`config.mk`:
```
export PLATFORM = ihp-sg13g2
export DESIGN_NAME = rscl_alu_arb
export DESIGN_NICKNAME = d
export VERILOG_FILES = /design/src/rtl/rscl_alu_arb.sv
export SDC_FILE = /design/constraint.sdc
export NUM_CORES = 1
export LEC_CHECK = 0
export BUFFER_PORTS_ARGS = -buffer_cell sg13g2_buf_2
export CORE_ASPECT_RATIO = 1.75
export CORE_MARGIN = 22
export CORE_UTILIZATION = 65
export CTS_CLUSTER_SIZE = 6
export DETAILED_ROUTE_END_ITERATION = 8
export MAX_ROUTING_LAYER = Metal4
export PLACE_DENSITY = 0.89
export SLEW_MARGIN = 20
export SYNTH_ARGS = -nofsm -noshare
export SYNTH_HDL_FRONTEND = slang
export SYNTH_SLANG_ARGS = --single-unit
```
`constraint.sdc`:
```
create_clock -name clk -period 4.55 [get_ports clk]
set_clock_uncertainty 0.2 [all_clocks]
set_input_delay 0.2275 -clock clk [delete_from_list [all_inputs] [get_ports clk]]
set_output_delay 0.2275 -clock clk [all_outputs]
set_load 0.1 [all_outputs]
```
`src/rtl/rscl_alu_arb.sv`:
```
// Two-port round-robin arbiter sharing one combinational RV32 ALU, with a registered
// valid/ready result stage. Optional counters are enabled by RSCL_ALU_ARB_STATS_EN.

module rscl_alu #(
  parameter int DATA_W = 32
) (
  input  logic [DATA_W-1:0] a_i,
  input  logic [DATA_W-1:0] b_i,
  input  logic [2:0]        funct3_i,
  input  logic [6:0]        funct7_i,
  output logic [DATA_W-1:0] res_o
);

  logic signed [DATA_W-1:0] a_s;
  logic signed [DATA_W-1:0] b_s;
  logic signed [DATA_W-1:0] sra_s;
  logic [DATA_W-1:0]        sra_u;
  logic [4:0]               shamt;
  logic                     alt;

  assign a_s   = a_i;
  assign b_s   = b_i;
  assign shamt = b_i[4:0];
  // Only the exact alternate encoding selects SUB/SRA; other funct7 values fall back to ADD/SRL.
  assign alt   = (funct7_i == 7'h20);
  // Kept in its own signal so the arithmetic shift is not forced unsigned by a mixed ternary.
  assign sra_s = a_s >>> shamt;
  assign sra_u = sra_s;

  always_comb begin
    res_o = '0;
    unique case (funct3_i)
      3'd0: res_o = alt ? (a_i - b_i) : (a_i + b_i);
      3'd1: res_o = a_i << shamt;
      3'd2: res_o = {{(DATA_W-1){1'b0}}, (a_s < b_s)};
      3'd3: res_o = {{(DATA_W-1){1'b0}}, (a_i < b_i)};
      3'd4: res_o = a_i ^ b_i;
      3'd5: res_o = alt ? sra_u : (a_i >> shamt);
      3'd6: res_o = a_i | b_i;
      3'd7: res_o = a_i & b_i;
    endcase
  end

endmodule

module rscl_alu_arb #(
  parameter bit RR_INIT = 1'b0
) (
  input  logic        clk,
  input  logic        rst,
  input  logic        req0_valid,
  output logic        req0_ready,
  input  logic [31:0] req0_val1,
  input  logic [31:0] req0_val2,
  input  logic [2:0]  req0_funct3,
  input  logic [6:0]  req0_funct7,
  input  logic        req1_valid,
  output logic        req1_ready,
  input  logic [31:0] req1_val1,
  input  logic [31:0] req1_val2,
  input  logic [2:0]  req1_funct3,
  input  logic [6:0]  req1_funct7,
  output logic        resp_valid,
  input  logic        resp_ready,
  output logic [31:0] resp_out,
  output logic        resp_src
`ifdef RSCL_ALU_ARB_STATS_EN
  ,
  output logic [31:0] stat_grant0,
  output logic [31:0] stat_grant1,
  output logic [31:0] stat_conflict
`endif
);

  localparam int DATA_W = 32;

  logic              resp_valid_q, resp_valid_d;
  logic [DATA_W-1:0] resp_out_q, resp_out_d;
  logic              resp_src_q, resp_src_d;
  logic              ptr_q, ptr_d;

  logic              can_accept;
  logic              gnt_any;
  logic              gnt_sel;
  logic              xfer;
  logic [DATA_W-1:0] op_a, op_b, alu_res;
  logic [2:0]        op_f3;
  logic [6:0]        op_f7;

  // Stage 0: arbitration and operand mux feeding the shared ALU
  assign can_accept = !resp_valid_q || resp_ready;
  assign gnt_any    = req0_valid || req1_valid;
  // On contention the pointer decides; otherwise the lone valid requester wins.
  assign gnt_sel    = (req0_valid && req1_valid) ? ptr_q : req1_valid;

  assign req0_ready = !rst && can_accept && gnt_any && !gnt_sel;
  assign req1_ready = !rst && can_accept && gnt_any &&  gnt_sel;
  assign xfer       = req0_ready || req1_ready;

  assign op_a  = gnt_sel ? req1_val1   : req0_val1;
  assign op_b  = gnt_sel ? req1_val2   : req0_val2;
  assign op_f3 = gnt_sel ? req1_funct3 : req0_funct3;
  assign op_f7 = gnt_sel ? req1_funct7 : req0_funct7;

  rscl_alu #(
    .DATA_W (DATA_W)
  ) u_alu (
    .a_i      (op_a),
    .b_i      (op_b),
    .funct3_i (op_f3),
    .funct7_i (op_f7),
    .res_o    (alu_res)
  );

  always_comb begin
    resp_valid_d = resp_valid_q;
    resp_out_d   = resp_out_q;
    resp_src_d   = resp_src_q;
    ptr_d        = ptr_q;
    if (xfer) begin
      resp_valid_d = 1'b1;
      resp_out_d   = alu_res;
      resp_src_d   = gnt_sel;
      ptr_d        = !gnt_sel;
    end else if (resp_ready) begin
      resp_valid_d = 1'b0;
    end
  end

  // Stage 1: result register
  always_ff @(posedge clk) begin
    if (rst) begin
      resp_valid_q <= 1'b0;
      resp_out_q   <= '0;
      resp_src_q   <= 1'b0;
      ptr_q        <= RR_INIT;
    end else begin
      resp_valid_q <= resp_valid_d;
      resp_out_q   <= resp_out_d;
      resp_src_q   <= resp_src_d;
      ptr_q        <= ptr_d;
    end
  end

  assign resp_valid = resp_valid_q;
  assign resp_out   = resp_out_q;
  assign resp_src   = resp_src_q;

`ifdef RSCL_ALU_ARB_STATS_EN
  logic [31:0] stat_g0_q, stat_g0_d;
  logic [31:0] stat_g1_q, stat_g1_d;
  logic [31:0] stat_cf_q, stat_cf_d;

  always_comb begin
    stat_g0_d = stat_g0_q + {31'b0, req0_ready};
    stat_g1_d = stat_g1_q + {31'b0, req1_ready};
    stat_cf_d = stat_cf_q + {31'b0, (req0_valid && req1_valid && can_accept)};
  end

  always_ff @(posedge clk) begin
    if (rst) begin
      stat_g0_q <= '0;
      stat_g1_q <= '0;
      stat_cf_q <= '0;
    end else begin
      stat_g0_q <= stat_g0_d;
      stat_g1_q <= stat_g1_d;
      stat_cf_q <= stat_cf_d;
    end
  end

  assign stat_grant0   = stat_g0_q;
  assign stat_grant1   = stat_g1_q;
  assign stat_conflict = stat_cf_q;
`endif

endmodule
```
Word level (Yosys, flattened, before mapping)
Index checks and enable logic that the tools add are counted.
- register bits after elaboration: 35
- latch bits: 0
- bits in writable memories: 0
- bits in read-only memories: 0
- memories: 0
- add/sub/neg operators: 2
- multipliers: 0
- div/mod/pow operators: 0
- magnitude comparators: 2
- eq/ne operators: 8
- shift operators: 3
- muxes and demuxes: 10
- bitwise operators: 3
- reductions and logical operators: 13
- operator list (operator ; number):
    $pmux W32 S8 ; 1
    $mux W32 ; 4
    $lt A32 B32 Y1 ; 2
    $add A32 B32 Y32 ; 1
    $and A32 B32 Y32 ; 1
    $or A32 B32 Y32 ; 1
    $shl A32 B5 Y32 ; 1
    $shr A32 B5 Y32 ; 1
    $sshr A32 B5 Y32 ; 1
    $sub A32 B32 Y32 ; 1
    $xor A32 B32 Y32 ; 1
    $eq A3 B3 Y1 const B ; 4
    $eq A7 B6 Y1 const B ; 1
    $mux W7 ; 1
    $eq A3 B2 Y1 const B ; 2
    $logic_and A1 B1 Y1 ; 5
    $eq A3 B1 Y1 const B ; 1
    $logic_not A1 Y1 ; 3
    $logic_not A3 Y1 ; 1
    $logic_or A1 B1 Y1 ; 3
    $mux W1 ; 3
    $mux W3 ; 1
    $reduce_bool A2 Y1 ; 1

Depth between registers and ports, before layout
Gate-level depths: netlist of run 1.
- depth after elaboration: 7
- gate-level depth with buffers: 22

Hierarchy
A second synthesis of run 1 with hierarchy kept.
- cell total of the unflattened synthesis: 1720
- area, all modules: 19498.1 µm²
- by module, submodules not included (module ; instances ; cells an instance ; area each (µm²) ; seq. area each (µm²)):
    rscl_alu ; 1 ; 1478 ; 14655.5 ; 0.0
    rscl_alu_arb ; 1 ; 242 ; 4842.6 ; 1714.6

Worst setup path after synthesis of run 1
OpenSTA, ideal clock, no wires.
- path kind: input to register
- start: input port req1_valid
- end: register resp_out_q[28], in the netlist resp_out[28]
- setup time: 0.126 ns
- arrival time: 2.535 ns
- path slack: 1.689 ns
- stages on the path: 21
- path through: buf_8 -> inv_2 -> nor2_2 -> buf_8 -> mux2_1 -> buf_4 -> o21ai_1 -> a22oi_1 -> or3_1 -> buf_2 -> a221oi_1 -> buf_4 -> a221oi_1 -> a221oi_1 -> a221oi_1 -> a221oi_1 -> buf_4 -> a221oi_1 -> nor3_1 -> mux2_1 -> nor3_2
- longest elaborated chain between the ends: 6
- elaborated cells on any way between the ends: 32
- classes of those cells: add/sub (2); eq/ne (8); shift (3); mux (8); bitwise (3); reduce/logical (8)
- ends and longest elaborated chain (element ; RTL line ; source):
    start: declaration ; 57 ; input logic req1_valid,
    $logic_and A1 B1 Y1 ; 94 ; assign gnt_sel = (req0_valid && req1_valid) ? ptr_q : req1_valid;
    $mux W1 ; 94 ;
    $mux W32 (tied with other cells) ; 100 ; assign op_a = gnt_sel ? req1_val1 : req0_val1;
    $add A32 B32 Y32 (tied with other cells) ; 33 ; 3'd0: res_o = alt ? (a_i - b_i) : (a_i + b_i);
    $mux W32, on equally long branches ; 33, 38 ;
    $pmux W32 S8 ; 32 ; unique case (funct3_i)
    end signal: assignment ; 139 ; resp_out_q <= resp_out_d;
    end: declaration ; 78 ; logic [DATA_W-1:0] resp_out_q, resp_out_d;
Parallel ways exist; a longest one is shown, timed or not.
A chain may end at the register's enable or synchronous reset.

Final worst setup path of run 1
- start: register ptr_q
- end: register resp_out_q[30], in the netlist resp_out[30]
- longest elaborated chain between the ends: 5
- elaborated cells on any way between the ends: 29
- classes of those cells: add/sub (2); eq/ne (8); shift (3); mux (8); bitwise (3); reduce/logical (5)
- ends and longest elaborated chain (element ; RTL line ; source):
    start: declaration ; 80 ; logic ptr_q, ptr_d;
    start signal: assignment ; 141 ; ptr_q <= ptr_d;
    $mux W1 * ; 94 ;
    $mux W32 (tied with other cells) ; 100 ;
    $add A32 B32 Y32 (tied with other cells) ; 33 ;
    $mux W32, on equally long branches ; 33, 38 ;
    $pmux W32 S8 ; 32 ;
Every way passes the cells marked *; elsewhere a longest branch is shown, timed or not.

==> results of run 1 <==
## area by class of cell
class | instances | area [um^2] | area share
clock buffers | 9 | 212 | 0.00982
clock inverters | 5 | 27.2 | 0.00126
inverters | 44 | 241 | 0.0112
multi-input cells | 1543 | 16100 | 0.744
flip-flops and latches | 35 | 1710 | 0.0793
tie cells | 35 | 254 | 0.0117
repair buffers | 379 | 3100 | 0.143
## worst min path at each step
stage | start | to
detailed placement | resp_out[10] | resp_out[10]
finish | rst | resp_src
global placement | resp_out[10] | resp_out[10]
global route | rst | resp_valid
floorplan | ptr_q | ptr_q
CTS | rst | resp_src
## flip-flops by register name (all words and copies together) (netlist names)
| register | flops |
|---|---|
| resp_src | 1 |
| resp_out | 32 |
| ptr_q | 1 |
| resp_valid | 1 |
## routing by layer
| metal | GRT usage | part of all wire | vias to the layer above | routed length [um] |
|---|---|---|---|---|
| Metal1 | - | - | 6950 | - |
| Metal2 | 0.404 | 0.43 | 6751 | 25600 |
| Metal3 | 0.215 | 0.41 | 1329 | 24300 |
| Metal4 | 0.0326 | 0.16 | 0 | 9800 |
| Metal5 | - | 0 | - | 0 |
## logic make-up (layout without fill, tap and decap cells)
logic type	after synthesis	after routing	synth area share
buffers and inverters	299	437	0.132
muxes	108	108	0.122
and+or+nand+nor	723	723	0.298
xor gates and xnor gates	54	54	0.0382
other	1	35	0.000354
DFF	35	35	0.0836
AOI/OAI and AO/OA	658	658	0.326
## stage by stage
step | power (mW) | cell area [um^2] | instances
detailed placement | 1.88 | 21400 | 2036
global placement | 1.85 | 21400 | 2036
floorplan | 1.56 | 20800 | 1912
global route | 2.27 | 21600 | 2050
finish | 2.15 | 21600 | 2050
CTS | 2.12 | 21600 | 2050
## cells in the mapped netlist, types with 3 or more instances
master / count / area share
nand3_1: 69 / 0.031
or3_1: 6 / 0.0037
a21o_1: 54 / 0.033
nor4_1: 12 / 0.0064
and2_1: 55 / 0.024
xnor2_1: 30 / 0.021
nor3_2: 5 / 0.0040
a21oi_2: 9 / 0.0064
buf_1: 152 / 0.054
a221oi_1: 70 / 0.050
nor2_2: 3 / 0.0016
xor2_1: 24 / 0.017
nand2b_1: 53 / 0.023
dfrbpq_1: 35 / 0.084
nand2_1: 222 / 0.079
nor2_1: 170 / 0.060
nor3_1: 41 / 0.018
and3_1: 13 / 0.0081
buf_8: 13 / 0.015
inv_1: 43 / 0.011
buf_2: 57 / 0.025
mux2_1: 81 / 0.072
a22oi_1: 48 / 0.025
buf_4: 31 / 0.022
nand4_1: 13 / 0.0069
o21ai_1: 237 / 0.10
or2_1: 21 / 0.0093
mux4_1: 27 / 0.050
nor2b_1: 24 / 0.011
nor4_2: 5 / 0.0053
a21oi_1: 240 / 0.11
## power groups by stage
| stage | logic, mW | registers (mW) | clock network, mW |
|---|---|---|---|
| finish | 1.44 | 0.482 | 0.234 |
| global route | 1.53 | 0.486 | 0.249 |
| CTS | 1.40 | 0.483 | 0.238 |
| detailed placement | 1.39 | 0.485 | 0 |
| global placement | 1.36 | 0.484 | 0 |
| floorplan | 0.935 | 0.625 | 0 |
## critical path, stage by stage, from the launching register on
cell	delay [ns]
dfrbpq_1	0.26
nor2b_2	0.14
nor2_2	0.21
buf_1	0.23
buf_1	0.18
buf_1	0.17
buf_1	0.19
nand3_1	0.10
a22oi_1	0.15
nor3_2	0.10
or4_1	0.29
a221oi_1	0.32
a221oi_1	0.15
or4_1	0.32
nor4_2	0.20
nor3_2	0.11
a221oi_1	0.20
a21o_1	0.16
nand3_1	0.10
a21oi_2	0.08
==> results.json, run 1 <==
{
  "ys.flop_type": "dfrbpq_1",
  "min_period_ns": 3.98,
  "clkLatencyLatePin_ns": 0.17,
  "synth.cell_area_um2": 20500,
  "antenna_found_initial": 0,
  "p_clk_frac": 0.109,
  "nets": 2200,
  "ys_seq_area_frac": 0.0836,
  "pwr-share-seq": 0.224,
  "setup_ws_ns": 0.569,
  "end_kind": "register",
  "critical_path_class": "reg -> reg",
  "drive_gt1_frac": 0.111,
  "die_width_um": 178,
  "clockRootBuffer": "buf_8",
  "clkSinkCount": 35,
  "cp.arrival_ns": 3.83,
  "relSlewSlack": 0.758,
  "max_cap_viol_count": 0,
  "drv_fanout": 0,
  "diodes": 0,
  "pwr-share-comb": 0.668,
  "numPortBuffers": 188,
  "mostFrequentLayoutCell": "a21oi_1",
  "gp_congestion": 0.828,
  "p_per_area_nw_per_um2": 99.6,
  "r2r_slack_ns": 0.57,
  "first_global_vias": 13392,
  "crit_path_end": "resp_out[30]",
  "overflow": 0,
  "worstMarginPinSlew_ns": 0.607,
  "dieArea_um2": 49700,
  "utilization": 0.700,
  "via_per_inst": 7.33,
  "numCtsBuffers": 9,
  "ys_seq_elements": 35,
  "start_util": 0.664,
  "track_usage": 0.217,
  "switching_share": 0.485,
  "syn2layout_area_growth_pct": 5.43,
  "clk_pin_slew_ns": 0.03,
  "cts_resized": 0,
  "min_period_over_period": 0.875,
  "path_max_fanout": 8,
  "yosys_warnings": 1,
  "timing.setup.tns_ns": 0,
  "wl_mm": 59.8,
  "fp-row-count": 61,
  "clockBufferDepth": 2,
  "coreArea_um2": 30900,
  "cp_data_required_time_ns": 4.40,
  "dp_hpwl_mm": 51.6,
  "taps": 0,
  "clock.fmax_mhz": 251,
  "syn_area_per_cell_um2": 10.9,
  "drv_slew": 0,
  "fillerInstances": 1707,
  "wire_per_inst_um": 29.2,
  "drt-initial-drc-count": 1571,
  "reg2reg_from": "ptr_q",
  "cts_htree_levels": 3,
  "die_h_um": 279,
  "hold_slack_ns": 0.0211,
  "p_int_mw": 1.11,
  "holdPathStages": 2,
  "pre_cts_slack_ns": 0.597,
  "ys_types": 41,
  "p_leak_nw": 675,
  "rsz0062_at_grt": "false",
  "cts_tree": "built",
  "worstRegToRegCells": 19,
  "worstSetupStartpoint": "ptr_q",
  "postCtsSetupRepairBufs": 0,
  "grt_pass1_wl_mm": 89.9,
  "synthCells": 1878,
  "max-vdd-ir-drop_mv": 0.841,
  "grt_max_degree": 9,
  "final_cell_mix": "240 x a21oi_1, 237 x o21ai_1, 222 x nand2_1",
  "power.switching_mw": 1.04,
  "start_kind": "register",
  "status": "complete, no violations",
  "final-setup-viol-count": 0,
  "drtAntennaViolNets": 0,
  "io_pins": 189,
  "finalHoldViolations": 0,
  "drc": 0,
  "ctsHoldBuffers": 0,
  "num_vias": 15030,
  "r2r-end": "resp_out[30]",
  "hp-class": "in -> reg",
  "drtPass1Iterations": 5
}
Note: power is estimated with default switching activity, not from simulation.
==> run 2, diff against run 1 <==
- CORE_ASPECT_RATIO: 1.75 -> 0.5
==> results.json, run 2 (synthesis results as in run 1) <==
{
  "status": "complete, no violations",
  "die_h_um": 170,
  "gr-usage-metal3": 0.282,
  "cts_tree": "built",
  "largest_register_ffs": 32,
  "cts_resized": 0,
  "syn2layout_area_growth_pct": 5.34,
  "busiest_layer": "Metal2",
  "drv_fanout": 0,
  "wl_mm": 61.4,
  "p_leak_nw": 706,
  "utilization": 0.690,
  "numCtsBuffers": 9,
  "path_max_fanout": 8,
  "cp.arrival_ns": 3.81,
  "via_per_inst": 7.22,
  "grt_max_degree": 9,
  "drv_slew": 0,
  "mostFrequentLayoutCell": "a21oi_1",
  "die_width_um": 295,
  "ctsHoldBuffers": 0,
  "diodes": 0,
  "worstMarginPinSlew_ns": 0.535,
  "clkLatencyLatePin_ns": 0.17,
  "final_cell_mix": "240 x a21oi_1, 237 x o21ai_1, 222 x nand2_1",
  "start_util": 0.655,
  "p_per_area_nw_per_um2": 103,
  "numPortBuffers": 188,
  "hp-class": "in -> reg",
  "gp_congestion": 0.800,
  "drc": 0,
  "start_kind": "register",
  "final-setup-viol-count": 0,
  "rsz0062_at_grt": "false",
  "totalPowerFinal_mw": 2.22,
  "max-vdd-ir-drop_mv": 1.84,
  "critical_path_class": "reg -> reg",
  "postCtsSetupRepairBufs": 0,
  "end_kind": "register",
  "clock.fmax_mhz": 252,
  "coreArea_um2": 31300,
  "cp_data_required_time_ns": 4.39,
  "r2r_slack_ns": 0.58,
  "drt-initial-drc-count": 1681,
  "taps": 0,
  "drtAntennaViolNets": 0,
  "nets": 2198,
  "overflow": 0,
  "finalNonFillerCells": 2048,
  "finalHoldViolations": 0,
  "grt_pass1_wl_mm": 93.0,
  "min_period_over_period": 0.872,
  "relSlewSlack": 0.787,
  "track_usage": 0.216,
  "clockRootBuffer": "buf_8",
  "max_cap_viol_count": 0,
  "num_vias": 14781,
  "clkSinkCount": 35,
  "fp-row-count": 33,
  "antenna_found_initial": 0,
  "cts_htree_levels": 3,
  "timing.setup.tns_ns": 0,
  "place_inst": 2034,
  "min_period_ns": 3.97,
  "clk_pin_slew_ns": 0.03,
  "io_pins": 189,
  "wire_per_inst_um": 30.0,
  "clockBufferDepth": 2,
  "hold_slack_ns": 0.0393,
  "dp_hpwl_mm": 52.7,
  "dieArea_um2": 50100,
  "metal4_usage": 0.00220,
  "first_global_vias": 13840,
  "use_metal2": 0.343,
  "drive_gt1_frac": 0.110,
  "drtPass1Iterations": 6
}
run 2: report_power, final:
part | internal, mW | switching [mW]
sequential | 0.468 | 0.0139
clock | 0.148 | 0.0859
combinational | 0.492 | 1.01
total | 1.11 | 1.11
run 2: per-stage QoR:
step / setup WS, ns / area [um^2]
3_3_place_gp: 0.750 / 21400
3_5_place_dp: 0.659 / 21400
2_1_floorplan: 1.69 / 20800
6_report: 0.581 / 21600
4_1_cts: 0.683 / 21600
5_1_grt: 0.243 / 21600
run 2: cell type report:
class,count,area [um^2]
clock buffers,9,212
clock inverters,5,27.2
fillers,1718,9710
inverters,44,241
multi-input cells,1543,16100
flip-flops and latches,35,1710
tie cells,35,254
repair buffers,377,3080
run 2: metal layers:
layer,up-vias,part of all wire,routed length [um]
Metal4,0,0.092,5640
Metal1,6945,-,-
Metal2,6663,0.40,24600
Metal5,-,0,0
Metal3,1173,0.51,31200
run 2: critical path, stage by stage, from the launching register on:
cell,delay (ns)
dfrbpq_1,0.26
nor2b_2,0.19
nor2_2,0.15
buf_1,0.18
buf_1,0.17
a21o_1,0.21
a221oi_1,0.15
a221oi_1,0.10
buf_1,0.15
a221oi_1,0.36
a221oi_1,0.24
a221oi_1,0.26
a221oi_1,0.17
a221oi_1,0.41
a221oi_1,0.17
nor3_1,0.18
mux2_1,0.21
nor3_2,0.09
run 2: worst paths after layout:
kind | from | end | cells after the start
max | ptr_q | resp_out[28] | 17
max reg2reg | ptr_q | resp_out[28] | 17
min reg2reg | resp_out[10] | resp_out[10] | 2
min | rst | resp_src | 2
==> run 3, diff against run 2 <==
- PLACE_DENSITY: 0.89 -> 0.9
- SYNTH_HIERARCHICAL: not set -> 1
==> results.json, run 3 <==
{
  "pwr-share-comb": 0.672,
  "end_kind": "register",
  "ys_top_cells_by_area": "mux2_1 22%, dfrbpq_1 8.8%, o21ai_1 8.7%",
  "p_per_area_nw_per_um2": 103,
  "dieArea_um2": 48100,
  "worstMarginPinSlew_ns": 0.616,
  "via_per_inst": 6.86,
  "synth_common_cells": "234 x mux2_1, 219 x nor2_1, 188 x o21ai_1",
  "clkLatencyLatePin_ns": 0.17,
  "dp_hpwl_mm": 47.4,
  "ys_seq_area_frac": 0.0879,
  "finalNonFillerCells": 1921,
  "path_max_fanout": 8,
  "syn2layout_area_growth_pct": 6.53,
  "drtPass1Iterations": 5,
  "numCtsBuffers": 9,
  "hp-class": "in -> reg",
  "drtAntennaViolNets": 0,
  "grt_pass1_wl_mm": 84.6,
  "clock.fmax_mhz": 258,
  "nets": 2071,
  "pwr-share-seq": 0.219,
  "diodes": 0,
  "yosys_warnings": 4,
  "track_usage": 0.201,
  "yosys.area.top_type_share": 0.218,
  "coreArea_um2": 29600,
  "syn_area_per_cell_um2": 11.3,
  "numPortBuffers": 188,
  "cts_tree": "built",
  "finalHoldViolations": 0,
  "synthCells": 1720,
  "p_leak_nw": 659,
  "min_period_ns": 3.87,
  "clkSinkCount": 35,
  "antenna_found_initial": 0,
  "place_inst": 1907,
  "drt-initial-drc-count": 1320,
  "max-vdd-ir-drop_mv": 1.88,
  "fillerInstances": 1578,
  "status": "complete, no violations",
  "max_cap_viol_count": 0,
  "ctsHoldBuffers": 0,
  "num_vias": 13181,
  "cp.arrival_ns": 3.72,
  "synth.cell_area_um2": 19500,
  "rsz0062_at_grt": "false",
  "p_int_mw": 1.15,
  "wl_mm": 55.3,
  "drc": 0,
  "start_kind": "register",
  "grt_max_degree": 9,
  "yosysMostFrequentCell": "mux2_1",
  "timing.setup.tns_ns": 0,
  "cts_resized": 0,
  "ys_types": 41,
  "postCtsSetupRepairBufs": 0,
  "taps": 0,
  "clockRootBuffer": "buf_8",
  "ys_seq_elements": 35,
  "die_width_um": 289,
  "critical_path_class": "reg -> reg",
  "cp_data_required_time_ns": 4.40,
  "gp_congestion": 0.864,
  "largest_register_ffs": 32,
  "fp-row-count": 32,
  "p_clk_frac": 0.109,
  "final_cell_mix": "234 x mux2_1, 219 x nor2_1, 192 x buf_2",
  "first_global_vias": 12878,
  "synth_top_cell_by_area": "mux2_1",
  "drive_gt1_frac": 0.114,
  "io_pins": 189,
  "start_util": 0.659,
  "drv_slew": 0,
  "wire_per_inst_um": 28.8,
  "drv_fanout": 0,
  "final-setup-viol-count": 0,
  "clockBufferDepth": 2,
  "mostFrequentLayoutCell": "mux2_1",
  "ys.flop_type": "dfrbpq_1",
  "die_h_um": 166,
  "cts_htree_levels": 3,
  "min_period_over_period": 0.850,
  "power.switching_mw": 0.991,
  "switching_share": 0.463,
  "clk_pin_slew_ns": 0.03,
  "relSlewSlack": 0.754,
  "overflow": 0
}
run 3: critical path, cell delays in order, from the launching register on:
cell	delay, ns
dfrbpq_1	0.18
nand2b_1	0.10
nand2_2	0.20
buf_2	0.19
buf_1	0.18
buf_1	0.18
mux2_1	0.24
nand3_1	0.12
a21o_1	0.14
a221oi_1	0.16
or4_1	0.14
a221oi_1	0.07
or3_1	0.20
a221oi_1	0.33
nor4_2	0.14
or3_1	0.29
o21ai_1	0.16
mux2_1	0.18
or4_1	0.15
nor2b_1	0.07
mux2_1	0.11
run 3: worst paths after layout:
check           start           end  slack [ns]  cells past startpoint
min reg2reg  resp_src      resp_src        0.10                      2
max reg2reg     ptr_q  resp_out[30]        0.68                     20
max             ptr_q  resp_out[30]        0.68                     20
min               rst      resp_src        0.01                      2
run 3: power groups by stage:
| stage | Clock (mW) | Combinational [mW] | Sequential (mW) |
|---|---|---|---|
| detailed placement | 0 | 1.37 | 0.473 |
| global placement | 0 | 1.35 | 0.472 |
| finish | 0.233 | 1.44 | 0.470 |
| CTS | 0.238 | 1.37 | 0.470 |
| global route | 0.252 | 1.51 | 0.472 |
| floorplan | 0 | 0.974 | 0.579 |
run 3: area by class of cell:
class / count / area (um^2) / area share
multi-input combinational: 1413 / 15300 / 0.734
timing repair buffer: 362 / 2980 / 0.143
sequential: 35 / 1710 / 0.0825
inverter: 62 / 337 / 0.0162
tie: 35 / 254 / 0.0122
clock buffer: 9 / 212 / 0.0102
clock inverter: 5 / 27.2 / 0.00131
run 3: cells by family (layout without fill, tap and decap cells):
kind of cell           after synthesis  count (layout)  share of synthesized area
multiplexers                       237             237                      0.224
other                                1              35                   0.000372
AND/OR/NAND/NOR                    704             704                      0.305
XOR/XNOR                            41              41                     0.0305
AO/OA/AOI/OAI                      431             431                      0.223
flip-flops                          35              35                     0.0879
buffers and inverters              271             438                      0.130
run 3: per-stage QoR:
step                      worst slack, ns  cell area [um^2]  power [mW]  hold WS [ns]  utilization
final                               0.680             20800        2.14        0.0140        0.702
after global routing                0.396             20800        2.23        0.0136        0.702
after CTS                           0.736             20800        2.08       0.00959        0.702
after detailed placement            0.654             20500        1.84        0.0963        0.693
after global placement              0.785             20500        1.82        0.0990        0.693
after floorplan                      1.47             19700        1.55        0.0888            -
run 3: metal layers:
metal,track usage,wire length (um)
Metal4,0.00252,4210
Metal3,0.269,28300
Metal5,-,0
Metal2,0.313,22900
